===== config.mk =====
export PLATFORM = asap7
export DESIGN_NAME = writeback_arbiter_flat
export DESIGN_NICKNAME = d
export VERILOG_FILES = /design/src/rtl/writeback_arbiter_if.sv /design/src/rtl/writeback_arbiter.sv /design/src/flat_wrapper.sv
export SDC_FILE = /design/constraint.sdc
export NUM_CORES = 1
export LEC_CHECK = 0
export ABC_AREA = 1
export BUFFER_PORTS_ARGS = -buffer_cell BUFx2_ASAP7_75t_R
export CAP_MARGIN = 20
export CORE_ASPECT_RATIO = 0.75
export CORE_UTILIZATION = 41
export CORNER = BC
export CTS_CLUSTER_SIZE = 20
export DETAILED_ROUTE_END_ITERATION = 16
export PLACE_DENSITY = 0.63
export SYNTH_ARGS = -nofsm -noshare
export SYNTH_HDL_FRONTEND = slang
export SYNTH_SLANG_ARGS = --single-unit

===== constraint.sdc =====
# times in ps, capacitances in fF
create_clock -name clk -period 250 [get_ports clk]
set_input_delay 0 -clock clk [delete_from_list [all_inputs] [get_ports clk]]
set_output_delay 0 -clock clk [all_outputs]
set_load 0.5 [all_outputs]

===== src/rtl/writeback_arbiter_if.sv =====
// Execute-write, load-tracking and register-file write signals of writeback_arbiter.
// master drives execute/load requests; slave is the arbiter.
interface writeback_arbiter_if;
  logic        ex_valid;
  logic        ex_ready;
  logic [31:0] ex_instr;
  logic [31:0] ex_pc;
  logic        ex_we;
  logic [4:0]  ex_addr;
  logic [31:0] ex_data;
  logic        ld_issue;
  logic [4:0]  ld_addr;
  logic        ld_valid;
  logic [31:0] ld_data;
  logic        ld_pending;
  logic        ld_err;
  logic        rf_we;
  logic [4:0]  rf_addr;
  logic [31:0] rf_data;

  modport master (
    output ex_valid, ex_instr, ex_pc, ex_we, ex_addr, ex_data,
    output ld_issue, ld_addr, ld_valid, ld_data,
    input  ex_ready, ld_pending, ld_err, rf_we, rf_addr, rf_data
  );

  modport slave (
    input  ex_valid, ex_instr, ex_pc, ex_we, ex_addr, ex_data,
    input  ld_issue, ld_addr, ld_valid, ld_data,
    output ex_ready, ld_pending, ld_err, rf_we, rf_addr, rf_data
  );
endinterface


===== src/rtl/writeback_arbiter.sv =====
// Register-file write scheduler: load returns (1 cycle) beat buffered execute writes (2 cycles);
// ex_ready drops when the FIFO is full; load returns never stall. LINK_JALR_EN adds JALR link decode.
module writeback_arbiter #(
  parameter int FIFO_DEPTH = 2
) (
  input logic               clk,
  input logic               reset_n,
  writeback_arbiter_if.slave bus
);
  localparam int PW = (FIFO_DEPTH > 1) ? $clog2(FIFO_DEPTH) : 1;
  localparam int CW = PW + 1;

  typedef struct packed {
    logic [4:0]  addr;
    logic [31:0] data;
  } wb_t;

  wb_t           mem_q [FIFO_DEPTH];
  logic [PW-1:0] wptr_q, wptr_d, rptr_q, rptr_d;
  logic [CW-1:0] count_q, count_d;
  logic          pend_q, pend_d;
  logic [4:0]    ld_dst_q, ld_dst_d;
  logic          err_q, err_d;
  logic          rf_we_q, rf_we_d;
  logic [4:0]    rf_addr_q, rf_addr_d;
  logic [31:0]   rf_data_q, rf_data_d;

  logic [5:0] opcode, funct;
  logic [4:0] rt;
  logic       is_link, is_jalr, push_we, push, pop, ld_win, blocked, ready;
  wb_t        push_ent, head;

  assign opcode  = bus.ex_instr[31:26];
  assign rt      = bus.ex_instr[20:16];
  assign funct   = bus.ex_instr[5:0];
  assign is_link = (opcode == 6'b000011) ||
                   ((opcode == 6'b000001) && ((rt == 5'b10000) || (rt == 5'b10001)));
`ifdef LINK_JALR_EN
  assign is_jalr = (opcode == 6'b000000) && (funct == 6'b001001);
`else
  assign is_jalr = 1'b0;
`endif

  always_comb begin
    push_ent.addr = bus.ex_addr;
    push_ent.data = bus.ex_data;
    push_we       = bus.ex_we;
    if (is_link) begin
      push_ent.addr = 5'd31;
      push_ent.data = bus.ex_pc + 32'd8;
      push_we       = 1'b1;
    end else if (is_jalr) begin
      push_ent.addr = bus.ex_instr[15:11];
      push_ent.data = bus.ex_pc + 32'd8;
      push_we       = 1'b1;
    end
  end

  // ready looks only at the registered count, never at a same-cycle pop
  assign ready   = reset_n && (count_q != CW'(FIFO_DEPTH));
  assign push    = bus.ex_valid && ready && push_we && (push_ent.addr != 5'd0);
  assign head    = mem_q[rptr_q];
  assign ld_win  = bus.ld_valid && pend_q;
  assign blocked = pend_q && (head.addr == ld_dst_q);
  assign pop     = !ld_win && (count_q != '0) && !blocked;

  always_comb begin
    pend_d   = pend_q;
    ld_dst_d = ld_dst_q;
    err_d    = err_q;
    if (bus.ld_valid) begin
      if (pend_q) pend_d = 1'b0;
      else        err_d  = 1'b1;
    end
    if (bus.ld_issue) begin
      if (!pend_q || bus.ld_valid) begin
        pend_d   = 1'b1;
        ld_dst_d = bus.ld_addr;
      end else begin
        err_d = 1'b1;
      end
    end
  end

  always_comb begin
    rf_we_d   = 1'b0;
    rf_addr_d = rf_addr_q;
    rf_data_d = rf_data_q;
    if (ld_win) begin
      if (ld_dst_q != 5'd0) begin
        rf_we_d   = 1'b1;
        rf_addr_d = ld_dst_q;
        rf_data_d = bus.ld_data;
      end
    end else if (pop) begin
      rf_we_d   = 1'b1;
      rf_addr_d = head.addr;
      rf_data_d = head.data;
    end
  end

  always_comb begin
    wptr_d  = wptr_q;
    rptr_d  = rptr_q;
    count_d = count_q;
    if (push) wptr_d = wptr_q + PW'(1);
    if (pop)  rptr_d = rptr_q + PW'(1);
    case ({push, pop})
      2'b10:   count_d = count_q + CW'(1);
      2'b01:   count_d = count_q - CW'(1);
      default: count_d = count_q;
    endcase
  end

  always_ff @(posedge clk) begin
    if (push) mem_q[wptr_q] <= push_ent;
  end

  always_ff @(posedge clk) begin
    if (!reset_n) begin
      wptr_q    <= '0;
      rptr_q    <= '0;
      count_q   <= '0;
      pend_q    <= 1'b0;
      ld_dst_q  <= 5'd0;
      err_q     <= 1'b0;
      rf_we_q   <= 1'b0;
      rf_addr_q <= 5'd0;
      rf_data_q <= 32'd0;
    end else begin
      wptr_q    <= wptr_d;
      rptr_q    <= rptr_d;
      count_q   <= count_d;
      pend_q    <= pend_d;
      ld_dst_q  <= ld_dst_d;
      err_q     <= err_d;
      rf_we_q   <= rf_we_d;
      rf_addr_q <= rf_addr_d;
      rf_data_q <= rf_data_d;
    end
  end

  assign bus.ex_ready   = ready;
  assign bus.ld_pending = pend_q;
  assign bus.ld_err     = err_q;
  assign bus.rf_we      = rf_we_q;
  assign bus.rf_addr    = rf_addr_q;
  assign bus.rf_data    = rf_data_q;
endmodule


===== src/flat_wrapper.sv =====
// flat-port wrapper written by rule: the top's interface ports become plain ports
module writeback_arbiter_flat 
#(
  parameter int FIFO_DEPTH = 2
)
  (clk, reset_n, bus_ex_valid, bus_ex_instr, bus_ex_pc, bus_ex_we, bus_ex_addr, bus_ex_data, bus_ld_issue, bus_ld_addr, bus_ld_valid, bus_ld_data, bus_ex_ready, bus_ld_pending, bus_ld_err, bus_rf_we, bus_rf_addr, bus_rf_data);
  writeback_arbiter_if bus_i ();
  input logic clk;
  input logic reset_n;
  input wire logic [$bits(bus_i.ex_valid)-1:0] bus_ex_valid;
  input wire logic [$bits(bus_i.ex_instr)-1:0] bus_ex_instr;
  input wire logic [$bits(bus_i.ex_pc)-1:0] bus_ex_pc;
  input wire logic [$bits(bus_i.ex_we)-1:0] bus_ex_we;
  input wire logic [$bits(bus_i.ex_addr)-1:0] bus_ex_addr;
  input wire logic [$bits(bus_i.ex_data)-1:0] bus_ex_data;
  input wire logic [$bits(bus_i.ld_issue)-1:0] bus_ld_issue;
  input wire logic [$bits(bus_i.ld_addr)-1:0] bus_ld_addr;
  input wire logic [$bits(bus_i.ld_valid)-1:0] bus_ld_valid;
  input wire logic [$bits(bus_i.ld_data)-1:0] bus_ld_data;
  output wire logic [$bits(bus_i.ex_ready)-1:0] bus_ex_ready;
  output wire logic [$bits(bus_i.ld_pending)-1:0] bus_ld_pending;
  output wire logic [$bits(bus_i.ld_err)-1:0] bus_ld_err;
  output wire logic [$bits(bus_i.rf_we)-1:0] bus_rf_we;
  output wire logic [$bits(bus_i.rf_addr)-1:0] bus_rf_addr;
  output wire logic [$bits(bus_i.rf_data)-1:0] bus_rf_data;
  assign bus_i.ex_valid = bus_ex_valid;
  assign bus_i.ex_instr = bus_ex_instr;
  assign bus_i.ex_pc = bus_ex_pc;
  assign bus_i.ex_we = bus_ex_we;
  assign bus_i.ex_addr = bus_ex_addr;
  assign bus_i.ex_data = bus_ex_data;
  assign bus_i.ld_issue = bus_ld_issue;
  assign bus_i.ld_addr = bus_ld_addr;
  assign bus_i.ld_valid = bus_ld_valid;
  assign bus_i.ld_data = bus_ld_data;
  assign bus_ex_ready = bus_i.ex_ready;
  assign bus_ld_pending = bus_i.ld_pending;
  assign bus_ld_err = bus_i.ld_err;
  assign bus_rf_we = bus_i.rf_we;
  assign bus_rf_addr = bus_i.rf_addr;
  assign bus_rf_data = bus_i.rf_data;
  writeback_arbiter #(.FIFO_DEPTH(FIFO_DEPTH)) u_core (.clk(clk), .reset_n(reset_n), .bus(bus_i));
endmodule

==> summary.txt <==
Synth
  • Synth Register Bits: approximately 120
  • Register area share after synthesis: 33.8%
  • Post-Syn Instances: 864
  • Main synth FF type: DFFHQNx1
  • Asr flop ratio synth: 0%
  • Post-synth net total: 1008
  • Count of different cell masters after synthesis: 33
  • Post-Syn Area: about 110 µm²
  • Ys Warns: 1
  • Avg Synthesized Cell Area: 0.124 µm²

Power and ir drop
  • Power Density: between 20000 and 25000 nW/µm²
  • P_sw: between 900 and 1000 µW
  • Sw frac: 30.9%
  • Peak VDD IR: 6690 µV
  • Power Total: 3010 µW
  • Clk pwr share: 30.4%
  • P_leak: ~0.09 µW
  • Int Power: 2080 µW
  • Seq pwr share: 37.9%
  • Logic pwr share: a little under a third

Timing
  • Final Hold Vio Count: 3
  • Fin. max-slew vios: 0
  • Fmax: 4080 MHz
  • Skew final: 5.81 ps
  • Final setup viols: 0
  • WHS: -2.29 ps
  • RSZ-0062 raised after global routing: yes
  • Final setup TNS: 0 ps
  • Crit path time final: roughly 250 ps
  • Slew @ Worst Pin: 193 ps
  • Final Cycle Share: 98.1%
  • Slew headroom: 39.5%

Floorplanning
  • Initial core utilization: 41.7%
  • Die ar.: roughly 330 µm²
  • Die height: 16.0 µm
  • Core box area: 257 µm²
  • Io pins: around 190
  • Die X: a little over 20 µm
  • Num rows: between 50 and 60

Worst setup path
  • Crit path arrival time: just under 300 ps
  • Worst endpoint required time: between 300 and 400 ps
  • CP Max Fanout: 37
  • CP startpoint kind: flip-flop
  • Reg2Reg Setup Slack: 5 ps
  • CP Class: flip-flop to flip-flop
  • Reg-to-Reg End: u_core.bus.rf_data[23]
  • Reg2Reg Depth: 10
  • CP endpoint kind: flip-flop

Global routing
  • Vias in the first global route: approximately 8300
  • First-pass GRT wire length: ~4200 µm
  • Grt total ovfl: 0
  • GRT Overall Usage: 9.90%
  • Largest net degree at the start of global routing: 47

Finish
  • Register cell area after layout: 36.2 µm²
  • Area grow syn2layout: 38.8%
  • Commonest non-fill, non-tap cells in the layout: BUFx2 (483), DFFHQNx1 (123), AOI21x1 (114)
  • Commonest non-fill, non-tap cell in the layout: BUFx2
  • Fraction of layout instances using a drive strength above 1: 47.5%
  • N_diodes: 0
  • Multi-input logic area: 62.0 µm²
  • Fin cells: about 1500
  • Nets: 1482
  • Fill cells: between 1000 and 1500

Drt
  • Via density: 6.41
  • Remaining DRCs: 0
  • Via count: about 9300
  • Routed Antenna Nets: 0
  • First DRT Iteration DRCs: 170
  • Wire length per cell: between 1.5 and 2 µm
  • First drt pass iteration count: 4
  • WL final: 2710 µm

Clocking
  • Clock transition at the registers of the reported paths: 12 ps
  • Clock sink count: 124
  • H-tree depth reported by CTS: 4
  • CTS tree: built
  • Root Buffer: BUFx4
  • Clock Latency Late Sink: 64 ps
  • CTS Buf Count: 17
  • Clock Path Buffers: 2

Place
  • Placed insts: 1099
  • PortBufs: 162
  • Gpl congestion: about 0.57
  • HPWL after DPL: approximately 1900 µm

Worst hold path
  • Worst hold path type: input port to flip-flop
  • Hold Path End: u_core.bus.rf_addr[3]
  • HP Start: reset_n
  • Hold depth: 4

Status
  • Failing checks: negative hold slack
  • Status: complete, but fails checks

Flow run
  • Max cap viols: 0
[worst max-delay path, cell delays in order (launching register included)]
cell	delay [ps]
DFFHQNx2	47
BUFx6f	23
AND2x2	24
OAI21x1	8
NAND2x1	13
AND3x1	22
AOI21x1	13
NOR2x2	13
BUFx6f	29
OAI21x1	14
AOI21x1	14
[synthesized netlist by cell type (9+ instances only)]
library cell | count | share of area [%]
NAND3x1 | 9 | 1.3
NOR2x1 | 89 | 7.3
BUFx2 | 33 | 2.2
OAI21x1 | 62 | 6.8
DFFHQNx1 | 124 | 34
AO21x1 | 79 | 6.5
INVx1 | 84 | 3.4
NAND2x1 | 74 | 6.0
BUFx3 | 9 | 0.74
AOI21x1 | 114 | 12
AO32x1 | 32 | 3.5
OA21x2 | 15 | 1.4
AND3x1 | 28 | 2.3
XOR2x2 | 14 | 2.1
AND2x2 | 46 | 3.8
[timing repair]
item | in CTS | in global routing
hold buffers | 228 | 93
setup endpoints to repair | 0 | 27
endpoints found under the hold margin | 119 | 47
resized for setup | 0 | 2
setup buffers | 0 | 1
[kinds of logic after synthesis]
kind of cell | Yosys count | share of synthesized area (%)
AO/OA/AOI/OAI | 317 | 32.5
flip-flops | 124 | 33.8
XOR/XNOR | 16 | 2.40
AND/OR/NAND/NOR | 264 | 22.9
buffers and inverters | 143 | 8.37
[cell type report]
class                           count  area share (%)
Multi-Input combinational cell    597            41.7
Timing Repair Buffer              509            25.5
Sequential cell                   124            24.3
Clock buffer                       23            3.25
Inverter                           89            2.68
Tap cell                          102            2.00
Clock inverter                      9           0.569
[power groups by stage]
stage / Clock (µW) / Combinational [µW] / Sequential, µW
floorplan: 0 / 630 / 1150
global placement: 0 / 773 / 1160
detailed placement: 0 / 777 / 1160
CTS: 921 / 891 / 1140
global route: 945 / 997 / 1150
finish: 914 / 953 / 1140
[state kept, by name, indices dropped and copies added, names as in the netlist, named ones only]
register               flops
u_core.mem_q              74
u_core.ld_dst_q            5
u_core.rptr_q              1
u_core.bus.rf_data        32
u_core.bus.rf_we           1
u_core.count_q             2
u_core.bus.ld_err          1
u_core.bus.rf_addr         5
u_core.wptr_q              1
u_core.bus.ld_pending      1
[routing by layer]
metal | vias up | track usage, % | wire length (µm)
M1 | 3852 | - | -
M2 | 4837 | 26.4 | 1220
M3 | 541 | 16.2 | 1120
M4 | 87 | 3.75 | 286
M5 | 0 | 2.49 | 84
M6 | 0 | 0 | 0
M7 | - | 0 | 0
[per-stage QoR]
stage | instance area [µm²] | setup WS [ps] | utilization (%)
after global routing | 149 | -3.40 | 57.9
after CTS | 142 | 5.88 | 55.2
after floorplan | 107 | 24.7 | -
after global placement | 119 | 10.4 | 46.6
after detailed placement | 119 | 7.34 | 46.6
final | 149 | 4.66 | 57.9
[worst max-delay path by stage]
stage / to / depth (start not counted)
after floorplan: u_core.bus.rf_data[0] / 12
after global placement: u_core.count_q[1] / 10
after detailed placement: u_core.bus.rf_data[23] / 11
after CTS: u_core.mem_q[0][28] / 11
after global routing: u_core.bus.rf_addr[4] / 11
final: u_core.bus.rf_data[23] / 10
Power figures use the tool's default switching activity.
